$ cat config.mk
export PLATFORM = ihp-sg13g2
export DESIGN_NAME = assert_monitor_bank_flat
export DESIGN_NICKNAME = d
export VERILOG_FILES = /design/src/rtl/assert_mon_pkg.sv /design/src/rtl/assert_monitor_bank_if.sv /design/src/rtl/assert_mon_chan.sv /design/src/rtl/assert_monitor_bank.sv /design/src/flat_wrapper.sv
export SDC_FILE = /design/constraint.sdc
export NUM_CORES = 1
export LEC_CHECK = 0
export BUFFER_PORTS_ARGS = -buffer_cell sg13g2_buf_2
export CELL_PAD_IN_SITES_DETAIL_PLACEMENT = 0
export CELL_PAD_IN_SITES_GLOBAL_PLACEMENT = 2
export CORE_MARGIN = 25
export CORE_UTILIZATION = 30
export CTS_CLUSTER_DIAMETER = 150
export CTS_CLUSTER_SIZE = 4
export DETAILED_ROUTE_END_ITERATION = 12
export PLACE_DENSITY_LB_ADDON = 0.1
export REMOVE_ABC_BUFFERS = 1
export SYNTH_ARGS = -nofsm -noshare
export SYNTH_HDL_FRONTEND = slang
export SYNTH_SLANG_ARGS = --single-unit
$ cat constraint.sdc
create_clock -name clk -period 3 [get_ports clk]
set_clock_uncertainty 0.2 [all_clocks]
set_input_delay 0.45 -clock clk [delete_from_list [all_inputs] [get_ports clk]]
set_output_delay 0.45 -clock clk [all_outputs]
set_load 0.02 [all_outputs]
$ cat src/rtl/assert_mon_pkg.sv
// Shared types and helpers for the runtime assertion monitor bank.
package assert_mon_pkg;

    typedef enum logic [1:0] {
        OFF     = 2'd0,
        ARMED   = 2'd1,
        PENDING = 2'd2,
        FAILED  = 2'd3
    } chan_state_e;

    typedef enum logic {
        IMMEDIATE = 1'b0,
        DEFERRED  = 1'b1
    } mode_e;

    localparam int unsigned MAX_CNT_W = 32;

    // Increment val, holding at the all-ones value of a width-bit counter.
    function automatic logic [MAX_CNT_W-1:0] sat_inc(input logic [MAX_CNT_W-1:0] val,
                                                     input int unsigned width);
        logic [MAX_CNT_W-1:0] max_val;
        max_val = (width >= MAX_CNT_W) ? '1 : ((32'd1 << width) - 32'd1);
        return (val >= max_val) ? val : val + 32'd1;
    endfunction

endpackage

$ cat src/rtl/assert_monitor_bank_if.sv
// Condition, control and readout bundle of the assertion monitor bank.
interface assert_monitor_bank_if #(
    parameter int unsigned NUM_CH = 4,
    parameter int unsigned CNT_W  = 8,
    parameter int unsigned TS_W   = 16
);
    localparam int unsigned SEL_W = (NUM_CH > 1) ? $clog2(NUM_CH) : 1;

    logic [NUM_CH-1:0] cond;
    logic [NUM_CH-1:0] qual;
    logic              glb_on;
    logic              glb_off;
    logic              mask_wr;
    logic [NUM_CH-1:0] mask_wdata;
    logic [NUM_CH-1:0] mode_wdata;
    logic              clr;
    logic [SEL_W-1:0]  rd_sel;
    logic [CNT_W-1:0]  rd_pass_cnt;
    logic [CNT_W-1:0]  rd_fail_cnt;
    logic              fail_any;
    logic              first_fail_vld;
    logic [SEL_W-1:0]  first_fail_ch;
    logic [TS_W-1:0]   first_fail_ts;

    modport master (
        output cond, qual, glb_on, glb_off, mask_wr, mask_wdata, mode_wdata, clr, rd_sel,
        input  rd_pass_cnt, rd_fail_cnt, fail_any, first_fail_vld, first_fail_ch, first_fail_ts
    );

    modport slave (
        input  cond, qual, glb_on, glb_off, mask_wr, mask_wdata, mode_wdata, clr, rd_sel,
        output rd_pass_cnt, rd_fail_cnt, fail_any, first_fail_vld, first_fail_ch, first_fail_ts
    );
endinterface

$ cat src/rtl/assert_mon_chan.sv
// One checked condition: immediate/deferred evaluation FSM plus saturating pass/fail counters.
module assert_mon_chan
    import assert_mon_pkg::*;
#(
    parameter int unsigned CNT_W     = 8,
    parameter int unsigned DEFER_CYC = 3
) (
    input  logic             clk,
    input  logic             rst,
    input  logic             armed,
    input  logic             cond,
    input  mode_e            mode,
    input  logic             cfg_wr,
    input  logic             clr,
    output logic [CNT_W-1:0] pass_cnt,
    output logic [CNT_W-1:0] fail_cnt,
    output logic             fail_evt
);
    localparam int unsigned STK_W = $clog2(DEFER_CYC + 1);

    chan_state_e      state_q, state_d;
    logic [STK_W-1:0] streak_q, streak_d;
    logic [CNT_W-1:0] pass_q, fail_q;
    logic             pass_inc, fail_inc;

    // Next state and per-cycle pass/fail events.
    always_comb begin
        state_d  = state_q;
        streak_d = streak_q;
        pass_inc = 1'b0;
        fail_inc = 1'b0;
        // A config write drops any partial streak and skips evaluation for that cycle.
        if (cfg_wr || !armed) begin
            state_d  = OFF;
            streak_d = '0;
        end else if (mode == IMMEDIATE) begin
            state_d  = ARMED;
            streak_d = '0;
            pass_inc = cond;
            fail_inc = !cond;
        end else begin
            unique case (state_q)
                OFF, ARMED, FAILED: begin
                    if (cond) begin
                        pass_inc = 1'b1;
                        state_d  = ARMED;
                        streak_d = '0;
                    end else if (state_q != FAILED) begin
                        streak_d = STK_W'(1);
                        if (DEFER_CYC == 1) begin
                            fail_inc = 1'b1;
                            state_d  = FAILED;
                        end else begin
                            state_d  = PENDING;
                        end
                    end
                end
                PENDING: begin
                    if (cond) begin
                        pass_inc = 1'b1;
                        state_d  = ARMED;
                        streak_d = '0;
                    end else begin
                        streak_d = streak_q + STK_W'(1);
                        if (streak_d == STK_W'(DEFER_CYC)) begin
                            fail_inc = 1'b1;
                            state_d  = FAILED;
                        end
                    end
                end
            endcase
        end
    end

    // FSM state and streak length.
    always_ff @(posedge clk or posedge rst) begin
        if (rst) begin
            state_q  <= OFF;
            streak_q <= '0;
        end else begin
            state_q  <= state_d;
            streak_q <= streak_d;
        end
    end

    // Saturating counters; clr discards events of its own cycle.
    always_ff @(posedge clk or posedge rst) begin
        if (rst) begin
            pass_q <= '0;
            fail_q <= '0;
        end else if (clr) begin
            pass_q <= '0;
            fail_q <= '0;
        end else begin
            if (pass_inc) pass_q <= CNT_W'(sat_inc(MAX_CNT_W'(pass_q), CNT_W));
            if (fail_inc) fail_q <= CNT_W'(sat_inc(MAX_CNT_W'(fail_q), CNT_W));
        end
    end

    assign pass_cnt = pass_q;
    assign fail_cnt = fail_q;
    assign fail_evt = fail_inc;

endmodule

$ cat src/rtl/assert_monitor_bank.sv
// Bank of runtime checkers with global enable, mask/mode config, timestamp and first-fail capture.
module assert_monitor_bank
    import assert_mon_pkg::*;
#(
    parameter int unsigned NUM_CH     = 4,
    parameter int unsigned CNT_W      = 8,
    parameter int unsigned TS_W       = 16,
    parameter int unsigned DEFER_CYC  = 3,
    parameter bit          GLB_ON_RST = 1'b0
) (
    input logic                   clk,
    input logic                   rst,
    assert_monitor_bank_if.slave  bus
);
    localparam int unsigned SEL_W = (NUM_CH > 1) ? $clog2(NUM_CH) : 1;

    logic                   glb_en_q;
    logic [NUM_CH-1:0]      mask_q, mode_q, armed, fail_vec;
    logic [TS_W-1:0]        ts_q;
    logic                   fail_any_q, ff_vld_q;
    logic [SEL_W-1:0]       ff_ch_q, first_idx;
    logic [TS_W-1:0]        ff_ts_q;
    logic [CNT_W-1:0]       pass_arr [NUM_CH];
    logic [CNT_W-1:0]       fail_arr [NUM_CH];

    assign armed = {NUM_CH{glb_en_q}} & mask_q & bus.qual;

    for (genvar i = 0; i < NUM_CH; i++) begin : g_chan
        assert_mon_chan #(
            .CNT_W     (CNT_W),
            .DEFER_CYC (DEFER_CYC)
        ) u_chan (
            .clk      (clk),
            .rst      (rst),
            .armed    (armed[i]),
            .cond     (bus.cond[i]),
            .mode     (mode_e'(mode_q[i])),
            .cfg_wr   (bus.mask_wr),
            .clr      (bus.clr),
            .pass_cnt (pass_arr[i]),
            .fail_cnt (fail_arr[i]),
            .fail_evt (fail_vec[i])
        );
    end

    // Global enable (off wins), channel config and free-running timestamp.
    always_ff @(posedge clk or posedge rst) begin
        if (rst) begin
            glb_en_q <= GLB_ON_RST;
            mask_q   <= '1;
            mode_q   <= '0;
            ts_q     <= '0;
        end else begin
            if (bus.glb_off)     glb_en_q <= 1'b0;
            else if (bus.glb_on) glb_en_q <= 1'b1;
            if (bus.mask_wr) begin
                mask_q <= bus.mask_wdata;
                mode_q <= bus.mode_wdata;
            end
            ts_q <= ts_q + TS_W'(1);
        end
    end

    // Lowest-index failing channel of this cycle.
    always_comb begin
        first_idx = '0;
        for (int i = NUM_CH - 1; i >= 0; i--) begin
            if (fail_vec[i]) first_idx = SEL_W'(i);
        end
    end

    // Sticky fail flag and first-fail capture.
    always_ff @(posedge clk or posedge rst) begin
        if (rst) begin
            fail_any_q <= 1'b0;
            ff_vld_q   <= 1'b0;
            ff_ch_q    <= '0;
            ff_ts_q    <= '0;
        end else if (bus.clr) begin
            fail_any_q <= 1'b0;
            ff_vld_q   <= 1'b0;
            ff_ch_q    <= '0;
            ff_ts_q    <= '0;
        end else if (|fail_vec) begin
            fail_any_q <= 1'b1;
            if (!ff_vld_q) begin
                ff_vld_q <= 1'b1;
                ff_ch_q  <= first_idx;
                ff_ts_q  <= ts_q;
            end
        end
    end

    // Readout mux; out-of-range selects read as zero.
    always_comb begin
        bus.rd_pass_cnt = '0;
        bus.rd_fail_cnt = '0;
        for (int i = 0; i < NUM_CH; i++) begin
            if (bus.rd_sel == SEL_W'(i)) begin
                bus.rd_pass_cnt = pass_arr[i];
                bus.rd_fail_cnt = fail_arr[i];
            end
        end
    end

    assign bus.fail_any       = fail_any_q;
    assign bus.first_fail_vld = ff_vld_q;
    assign bus.first_fail_ch  = ff_ch_q;
    assign bus.first_fail_ts  = ff_ts_q;

endmodule

$ cat src/flat_wrapper.sv
// flat-port wrapper written by rule: the top's interface ports become plain ports
module assert_monitor_bank_flat import assert_mon_pkg::*;
#(
    parameter int unsigned NUM_CH     = 4,
    parameter int unsigned CNT_W      = 8,
    parameter int unsigned TS_W       = 16,
    parameter int unsigned DEFER_CYC  = 3,
    parameter bit          GLB_ON_RST = 1'b0
)
  (clk, rst, bus_cond, bus_qual, bus_glb_on, bus_glb_off, bus_mask_wr, bus_mask_wdata, bus_mode_wdata, bus_clr, bus_rd_sel, bus_rd_pass_cnt, bus_rd_fail_cnt, bus_fail_any, bus_first_fail_vld, bus_first_fail_ch, bus_first_fail_ts);
  assert_monitor_bank_if #(.NUM_CH(NUM_CH), .CNT_W(CNT_W), .TS_W(TS_W)) bus_i ();
  input logic clk;
  input logic rst;
  input wire logic [$bits(bus_i.cond)-1:0] bus_cond;
  input wire logic [$bits(bus_i.qual)-1:0] bus_qual;
  input wire logic [$bits(bus_i.glb_on)-1:0] bus_glb_on;
  input wire logic [$bits(bus_i.glb_off)-1:0] bus_glb_off;
  input wire logic [$bits(bus_i.mask_wr)-1:0] bus_mask_wr;
  input wire logic [$bits(bus_i.mask_wdata)-1:0] bus_mask_wdata;
  input wire logic [$bits(bus_i.mode_wdata)-1:0] bus_mode_wdata;
  input wire logic [$bits(bus_i.clr)-1:0] bus_clr;
  input wire logic [$bits(bus_i.rd_sel)-1:0] bus_rd_sel;
  output wire logic [$bits(bus_i.rd_pass_cnt)-1:0] bus_rd_pass_cnt;
  output wire logic [$bits(bus_i.rd_fail_cnt)-1:0] bus_rd_fail_cnt;
  output wire logic [$bits(bus_i.fail_any)-1:0] bus_fail_any;
  output wire logic [$bits(bus_i.first_fail_vld)-1:0] bus_first_fail_vld;
  output wire logic [$bits(bus_i.first_fail_ch)-1:0] bus_first_fail_ch;
  output wire logic [$bits(bus_i.first_fail_ts)-1:0] bus_first_fail_ts;
  assign bus_i.cond = bus_cond;
  assign bus_i.qual = bus_qual;
  assign bus_i.glb_on = bus_glb_on;
  assign bus_i.glb_off = bus_glb_off;
  assign bus_i.mask_wr = bus_mask_wr;
  assign bus_i.mask_wdata = bus_mask_wdata;
  assign bus_i.mode_wdata = bus_mode_wdata;
  assign bus_i.clr = bus_clr;
  assign bus_i.rd_sel = bus_rd_sel;
  assign bus_rd_pass_cnt = bus_i.rd_pass_cnt;
  assign bus_rd_fail_cnt = bus_i.rd_fail_cnt;
  assign bus_fail_any = bus_i.fail_any;
  assign bus_first_fail_vld = bus_i.first_fail_vld;
  assign bus_first_fail_ch = bus_i.first_fail_ch;
  assign bus_first_fail_ts = bus_i.first_fail_ts;
  assert_monitor_bank #(.NUM_CH(NUM_CH), .CNT_W(CNT_W), .TS_W(TS_W), .DEFER_CYC(DEFER_CYC), .GLB_ON_RST(GLB_ON_RST)) u_core (.clk(clk), .rst(rst), .bus(bus_i));
endmodule
==> impl_metrics.tcl, run 1 <==
set metrics [dict create \
    status "finished, violations left" \
    violations "fanout limit" \
    swShare_pct 15.7 \
    crit_required_ps 2350 \
    synth_cells 625 \
    ir_drop_v 0.00398 \
    synthDistinctLibCells 34 \
    crit_type "in2out" \
    placed_cell_area_um2 12200 \
    rsz0062_at_grt "no" \
    initial_core_util_pct 30.7 \
    globalplace.congestion 0.496 \
    fin_nets 772 \
    p_seq_share_pct 49.0 \
    p_clk_share_pct 48.2 \
    endpoint_kind "output pin" \
    die_w_um 247 \
    power_density_nw_per_um2 337 \
    timing.final.crit_share_pct 67.2 \
    grt_pass1_vias 5164 \
    wl_metal3_um 11100 \
    syn_avg_cell_area_um2 18.6 \
    grt_max_degree 17 \
    setup_viol 0 \
    crit_path_start_kind "input pin" \
    hold_violations 0 \
    wl_per_cell_um 31.3 \
    diodes 0 \
    p_sw_uw 723 \
    synth-seq-cells 124 \
    syn-cell-area_um2 11600 \
    clock-root-buffer "buf_8" \
    detail_route.first_pass.iterations 4 \
    cts_buffers 49 \
    place_inst 696 \
    routed_wl_um 23500 \
    synth_warnings 1 \
    fmax_mhz 496 \
    tns_ps 0 \
    cts_resized 0 \
    routed.top_layer "Metal4" \
    instances_no_fill 750 \
    coreArea_um2 37800 \
    drive_gt1_share_pct 15.6 \
    worst_slew_pin_slew_ps 517 \
    io_buffers 59 \
    ys_seq_area_share_pct 52.3 \
    cts.sinks 124 \
    first_iter_violations 181 \
    post-route-cell-area_um2 13700 \
    clkLatencyLatePin_ps 370 \
    overflow 0 \
    nFillCells 2423 \
    wl_metal2_um 12300 \
    h-tree-depth 5 \
    internal_power_mw 3.89 \
    drv_fanout 1 \
    p_leak_nw 1580 \
    grt_pass1_wl_um 36500 \
    fin_crit_ps 2020 \
    grt_antenna_before_repair 0 \
    area_delta_synth_final_pct 17.8 \
    vias 4655 \
    cts_buffer_depth 3 \
    tritoncts "built" \
    viasPerCell 6.21 \
    max_slew_margin_pct 79.4 \
    maxSlewViolCount 0 \
    num_rows 51 \
    io_pins 60 \
    cap_viol_max_count 0 \
    combPwrFrac_pct 2.9 \
    fp.dieH_um 247 \
    drc 0 \
    hp-class "in2reg" \
    dieArea_um2 60900 \
    worstPathMaxFanout 8 \
    dpl.hpwl_um 18100 \
    tap_cells 0 \
    gr-usage-all-layers_pct 5.20 \
    cts_setup_buffers 0 \
    clk_pin_slew_worst_paths_ps 20 \
    dr_wl_metal4_um 26 \
    arrival_ps 1370 \
    ant_nets 0 \
]
[power groups by stage]
stage          Combinational, mW  Sequential, mW  Clock [mW]
4_1_cts                    0.136            2.26        2.25
6_report                   0.133            2.26        2.22
3_3_place_gp               0.134            2.28           0
5_1_grt                    0.146            2.26        2.34
3_5_place_dp               0.135            2.28           0
2_1_floorplan             0.0655            2.29           0
[area by class of cell]
cell class / instances / area (µm²) / area share [%]
Clock buffer: 49 / 1500 / 11.0
Clock inverter: 4 / 21.8 / 0.159
Inverter: 35 / 191 / 1.39
Multi-Input combinational cell: 431 / 5010 / 36.6
Sequential cell: 124 / 6070 / 44.4
Timing Repair Buffer: 107 / 896 / 6.54
[worst max-delay path, stage by stage]
cell	delay [ps]
buf_2	90
buf_1	360
mux4_1	350
buf_2	120
[through the flow]
stage / hold slack [ps] / utilization, % / setup WS, ps / total power [mW]
2_1_floorplan: 58.2 / - / 19.9 / 2.35
3_3_place_gp: 80.0 / 32.1 / 769 / 2.41
3_5_place_dp: 85.3 / 32.1 / 699 / 2.41
4_1_cts: 2.14 / 36.2 / 955 / 4.65
5_1_grt: 0.839 / 36.2 / 890 / 4.75
6_report: 30.7 / 36.2 / 983 / 4.62
[cell usage in the layout (no fill, tap or decap), drive strengths merged, types with 21 or more instances in the layout]
master,count
nand2,26
nor2,55
xor2,25
buf,155
nand4,30
mux2,23
nor2b,46
a21oi,35
nand3,21
inv,39
o21ai,21
dfrbpq,124
xnor2,34
and2,23
[logic make-up (layout without fill, tap and decap cells)]
group                     count (synthesis)  in the layout  share of synthesized area, %
buffers and inverters                    70            195                          4.64
and+or+nand+nor                         273            273                          22.1
muxes                                    39             39                          8.84
AOI/OAI and AO/OA                        60             60                          4.84
DFF                                     124            124                          52.3
xor gates and xnor gates                 59             59                          7.37
[path summary, 6_finish.rpt]
check / slack (ps) / cells after the start / start / end
worst min register to register: 90 / 1 / u_core.ts_q[3]$_DFF_PP0_ / u_core.ts_q[3]$_DFF_PP0_
worst max register to register: 1040 / 6 / u_core.glb_en_q$_DFFE_PP0P_ / u_core.bus.first_fail_ts[3]$_DFFE_PP0P_
worst max-delay path: 980 / 4 / bus_rd_sel[0] / bus_rd_fail_cnt[0]
worst min-delay path: 30 / 2 / bus_mask_wdata[0] / u_core.mask_q[0]$_DFFE_PP1P_
min in group asynchronous: 270 / 2 / rst / u_core.g_chan[1].u_chan.pass_cnt[5]$_DFFE_PP0P_
max in group asynchronous: 1590 / 5 / rst / u_core.g_chan[2].u_chan.state_q[0]$_DFFE_PP0P_
[cell usage after synthesis, drive strengths merged]
master | n | share of area (%)
nand2b | 14 | 1.1
nand3 | 21 | 1.6
dfrbpq | 124 | 52
or3 | 6 | 0.66
nand2 | 26 | 1.7
mux4 | 16 | 5.2
a221oi | 1 | 0.12
o21ai | 21 | 1.6
nor2 | 55 | 3.4
and2 | 23 | 1.8
buf | 35 | 3.0
inv | 35 | 1.6
nor3 | 20 | 1.7
nand4 | 30 | 2.8
and3 | 11 | 1.2
a21o | 1 | 0.11
nor4 | 9 | 1.1
nor2b | 46 | 3.6
xnor2 | 34 | 4.2
or2 | 2 | 0.16
and4 | 7 | 0.87
a22oi | 2 | 0.19
or4 | 1 | 0.12
mux2 | 23 | 3.6
xor2 | 25 | 3.1
a21oi | 35 | 2.8
nand3b | 2 | 0.22
[routing by layer]
| metal | GRT usage [%] | vias up |
|---|---|---|
| Metal5 | 0 | - |
| Metal4 | 0 | 0 |
| Metal3 | 8.88 | 6 |
| Metal2 | 12.2 | 2137 |
| Metal1 | - | 2512 |
[registers in the layout (all words and copies together), names as in the netlist]
register / count
u_core.mask_q: 4
u_core.ts_q: 16
u_core.bus.first_fail_ts: 16
u_core.bus.first_fail_ch: 2
u_core.g_chan.u_chan.fail_cnt: 32
u_core.glb_en_q: 1
u_core.g_chan.u_chan.pass_cnt: 32
u_core.g_chan.u_chan.state_q: 8
u_core.bus.fail_any: 1
u_core.mode_q: 4
u_core.g_chan.u_chan.streak_q: 8
[repair_timing]
| action | CTS | global route |
|---|---|---|
| hold buffers | 1 | 0 |
| hold endpoints to repair | 1 | 0 |
| endpoints found under the setup margin | 0 | 0 |
Power figures use the tool's default switching activity.
==> run 2: changes to the inputs <==
==> constraint.sdc (replaced) <==
create_clock -name clk -period 1.8 [get_ports clk]
set_clock_uncertainty 0.2 [all_clocks]
set_input_delay 0.27 -clock clk [delete_from_list [all_inputs] [get_ports clk]]
set_output_delay 0.27 -clock clk [all_outputs]
set_load 0.02 [all_outputs]
==> run 2 against run 1 <==
Against the previous run: sequential share of layout area decreased by 1.8 points; the run still ends with fanout limit unresolved; critical path type is now reg2reg; clock power is 66% higher; global-route usage is 0.058 points higher.
==> impl_metrics.tcl, run 2 (synthesis gave the netlist of run 1 again) <==
set metrics [dict create \
    coreArea_um2 37800 \
    initial_core_util_pct 30.7 \
    worst_slew_pin_slew_ps 361 \
    tns_ps 0 \
    grt_antenna_before_repair 0 \
    diodes 0 \
    ant_nets 0 \
    hold_violations 0 \
    fin_crit_ps 1590 \
    cts_buffers 49 \
    h-tree-depth 5 \
    wl_per_cell_um 29.5 \
    cts_setup_buffers 0 \
    mostFrequentLayoutCells "dfrbpq_1, buf_2, buf_1" \
    drv_fanout 1 \
    cts_resized 0 \
    grt_pass1_wl_um 37000 \
    cts.sinks 124 \
    p_leak_nw 1550 \
    io_buffers 59 \
    power_density_nw_per_um2 540 \
    max_slew_margin_pct 85.6 \
    timing.final.crit_share_pct 88.5 \
    cts_buffer_depth 3 \
    dpl.hpwl_um 18100 \
    tap_cells 0 \
    drc 0 \
    finalWorstSetupSlack_ps 207 \
    overflow 0 \
    clk_pin_slew_worst_paths_ps 20 \
    worstPathMaxFanout 7 \
    place_ws_ps 35.1 \
    gr-usage-all-layers_pct 5.26 \
    clock-root-buffer "buf_8" \
    crit_path_start_kind "register" \
    drive_gt1_share_pct 16.2 \
    clkLatencyLatePin_ps 370 \
    endpoint_kind "register" \
    hp-class "in2reg" \
    fp.dieH_um 247 \
    ir_drop_v 0.00469 \
    fmax_mhz 628 \
    routed_wl_um 23500 \
    instances_no_fill 798 \
    grt_max_degree 17 \
    crit_required_ps 1850 \
    cap_viol_max_count 0 \
    first_iter_violations 185 \
    status "finished, violations left" \
    final_common_cell "dfrbpq_1" \
    fin_nets 820 \
    place_inst 725 \
    setup_viol 0 \
    arrival_ps 1640 \
    tritoncts "built" \
    viasPerCell 6.06 \
    io_pins 60 \
    holdBufCountCts 20 \
    globalplace.congestion 0.495 \
    crit_type "reg2reg" \
    area_delta_synth_final_pct 22.9 \
    num_rows 51 \
    grt_pass1_vias 5455 \
    die_w_um 247 \
    rsz0062_at_grt "no" \
    vias 4839 \
    detail_route.first_pass.iterations 4 \
    dieArea_um2 60900 \
    maxSlewViolCount 0 \
    violations "fanout limit" \
]
[run 2: power by group]
part           internal (mW)  switching (mW)
logic                  0.131           0.134
registers               3.75          0.0165
clock network           2.64            1.04
[run 2: worst paths after layout]
kind / cells after the start / start / slack [ps] / end
max: 6 / u_core.glb_en_q$_DFFE_PP0P_ / 210 / u_core.bus.first_fail_ts[2]$_DFFE_PP0P_
min: 4 / bus_mask_wr / 30 / u_core.g_chan[3].u_chan.streak_q[0]$_DFFE_PP0P_
max reg2reg: 6 / u_core.glb_en_q$_DFFE_PP0P_ / 210 / u_core.bus.first_fail_ts[2]$_DFFE_PP0P_
min reg2reg: 1 / u_core.ts_q[15]$_DFF_PP0_ / 80 / u_core.ts_q[15]$_DFF_PP0_
max in group asynchronous: 4 / rst / 850 / u_core.mask_q[2]$_DFFE_PP1P_
min in group asynchronous: 3 / rst / 210 / u_core.g_chan[0].u_chan.fail_cnt[4]$_DFFE_PP0P_
[run 2: final cells by class]
class,count,area (µm²)
Clock buffer,49,1500
Clock inverter,4,21.8
Sequential cell,124,6070
Fill cell,2378,23600
Multi-Input combinational cell,431,5010
Timing Repair Buffer,155,1480
Inverter,35,191
[run 2: through the flow]
stage	cell area (µm²)	hold WS (ps)	total power [mW]	util, %
final	14300	29.6	7.71	37.7
after detailed placement	12400	71.8	4.04	32.8
after floorplan	11300	58.2	3.92	-
after global routing	14300	34.6	7.93	37.7
after CTS	14300	16.3	7.76	37.7
after global placement	12400	78.2	4.04	32.8
[run 2: worst max-delay path, cell delays in order (launching register included)]
cell and delay, ps:
dfrbpq_1 270, and2_1 180, and3_1 170, a22oi_1 90, a21oi_2 230, buf_1 160
mux2_1 180
[run 2: metal layers]
metal / wire length, µm / track usage (%) / vias up / share of wire, %
Metal1: - / - / 2602 / -
Metal2: 12300 / 12.3 / 2213 / 52
Metal3: 11200 / 9.07 / 24 / 47
Metal4: 119 / 0 / 0 / 0.51
Metal5: 0 / 0 / - / 0
==> run 3: changes to the inputs <==
==> constraint.sdc (replaced) <==
create_clock -name clk -period 1.6 [get_ports clk]
set_clock_uncertainty 0.2 [all_clocks]
set_input_delay 0.24 -clock clk [delete_from_list [all_inputs] [get_ports clk]]
set_output_delay 0.24 -clock clk [all_outputs]
set_load 0.02 [all_outputs]
==> run 3 against run 2 <==
Against the previous run: the run still ends with fanout limit unresolved; routed wire length decreased by 0.48%; hold slack got worse by 2.0 ps; via count increased by 0.14%; die area unchanged; first-iteration DRC count increased by 21%; sequential power increased by 12%; global-route usage about the same; register-to-register slack got worse by 90 ps; power increased by 13%; count of clock-buffer cells in the layout unchanged; sequential share of layout area decreased by 0.53 points; combinational power increased by 18%; critical path type is now in2reg.
==> impl_metrics.tcl, run 3 (synthesis gave the netlist of run 1 again) <==
set metrics [dict create \
    io_pins 60 \
    grt_pass1_wl_um 36700 \
    hp-class "in2reg" \
    coreArea_um2 37800 \
    tap_cells 0 \
    report.power.total_mw 8.72 \
    fin_crit_ps 1500 \
    detail_route.first_pass.iterations 4 \
    wl_per_cell_um 29.2 \
    grt_pass1_vias 5285 \
    ir_drop_v 0.0161 \
    clk_pin_slew_worst_paths_ps 20 \
    overflow 0 \
    globalplace.congestion 0.496 \
    die_w_um 247 \
    grt_antenna_before_repair 0 \
    wl_metal2_um 12200 \
    post-route-cell-area_um2 14500 \
    max_slew_margin_pct 87.8 \
    power_density_nw_per_um2 603 \
    multiInputGateArea_um2 5010 \
    place_ws_ps -31.6 \
    timing.hold.ws_ps 27.6 \
    critPathBufInv 4 \
    finalWorstSetupSlack_ps 99.0 \
    fmax_mhz 666 \
    dpl.hpwl_um 17900 \
    vias 4846 \
    tritoncts "built" \
    dieArea_um2 60900 \
    endpoint_kind "register" \
    maxSlewViolCount 0 \
    io_buffers 59 \
    h-tree-depth 5 \
    p_leak_nw 1550 \
    clock-root-buffer "buf_8" \
    fp.dieH_um 247 \
    fin_nets 825 \
    final_common_cell "dfrbpq_1" \
    wl_metal3_um 11000 \
    routed.top_layer "Metal4" \
    first_iter_violations 224 \
    setup_viol 0 \
    mostFrequentLayoutCells "dfrbpq_1, buf_2, nor2_1" \
    cp_top_family "buffers and inverters" \
    hold_violations 0 \
    timing.final.crit_share_pct 93.8 \
    placed_cell_area_um2 12700 \
    routed_wl_um 23400 \
    violations "fanout limit" \
    path_cells "dlygate4sd3_1 -> buf_2 -> nand2_2 -> nor4_2 -> a22oi_1 -> a21oi_2 -> buf_8 -> buf_1 -> mux2_1" \
    place_inst 734 \
    cts_buffer_depth 3 \
    grt_max_degree 17 \
    area_delta_synth_final_pct 24.5 \
    final_core_util_pct 38.2 \
    dr_wl_metal4_um 214 \
    instances_no_fill 803 \
    diodes 0 \
    crit_path_start_kind "input pin" \
    clkLatencyLatePin_ps 380 \
    rsz0062_at_grt "no" \
    crit_type "in2reg" \
    cts_setup_buffers 0 \
    ant_nets 0 \
    viasPerCell 6.03 \
    drv_fanout 1 \
    drc 0 \
    tns_ps 0 \
    status "finished, violations left" \
    cap_viol_max_count 0 \
    num_rows 51 \
    initial_core_util_pct 30.7 \
    slowest_stage "dlygate4sd3_1" \
    crit_required_ps 1660 \
    arrival_ps 1560 \
    gr-usage-all-layers_pct 5.22 \
    worstPathMaxFanout 8 \
    drive_gt1_share_pct 18.2 \
    cts.sinks 124 \
    worst_slew_pin_slew_ps 305 \
    nFillCells 2375 \
    cts_buffers 49 \
    critPathMaxStageDelay_ps 350 \
    ff_latch_area_um2 6080 \
]
[run 3: cell types whose count changed in the layout (fill, tap and decap cells not counted), sizes merged]
cell,delta
buf,+7
dlygate4sd3,-2
[run 3: what timing repair did]
item,CTS,global route
hold buffers,18,0
endpoints found under the hold margin,27,0
gates resized for setup,0,2
endpoints found under the setup margin,0,10
[run 3: area by class of cell]
class | instances | share of cell area (%)
repair buffers | 160 | 11.5
clock inverters | 4 | 0.150
inverters | 35 | 1.32
flip-flops and latches | 124 | 42.0
clock buffers | 49 | 10.4
multi-input cells | 431 | 34.6
[run 3: per-layer routing]
metal   up-vias  GRT usage (%)
Metal5        -              0
Metal4        0              0
Metal3       41           8.77
Metal1     2617              -
Metal2     2188           12.5
[run 3: path summary, 6_finish.rpt]
path / start / end / slack, ps / depth (start not counted)
worst max register to register: u_core.g_chan[1].u_chan.streak_q[0]$_DFFE_PP0P_ / u_core.bus.first_fail_ts[3]$_DFFE_PP0P_ / 120 / 7
worst min-delay path: bus_qual[1] / u_core.g_chan[1].u_chan.state_q[0]$_DFFE_PP0P_ / 30 / 5
worst max-delay path: bus_qual[3] / u_core.bus.first_fail_ts[3]$_DFFE_PP0P_ / 100 / 9
max in group asynchronous: rst / u_core.g_chan[2].u_chan.pass_cnt[0]$_DFFE_PP0P_ / 760 / 4
min in group asynchronous: rst / u_core.g_chan[0].u_chan.pass_cnt[2]$_DFFE_PP0P_ / 150 / 2
worst min register to register: u_core.ts_q[15]$_DFF_PP0_ / u_core.ts_q[15]$_DFF_PP0_ / 80 / 1
[run 3: where the power goes]
| part | total (mW) | switching, mW | internal [mW] |
|---|---|---|---|
| Sequential | 4.24 | 0.0181 | 4.22 |
| Clock | 4.16 | 1.20 | 2.97 |
| Combinational | 0.314 | 0.152 | 0.162 |
| Total | 8.72 | 1.37 | 7.35 |
[run 3: worst min-delay path: stages]
cell and delay (ps):
buf_2 60, nand2_1 60, buf_1 90, or2_1 80, a21oi_1 30
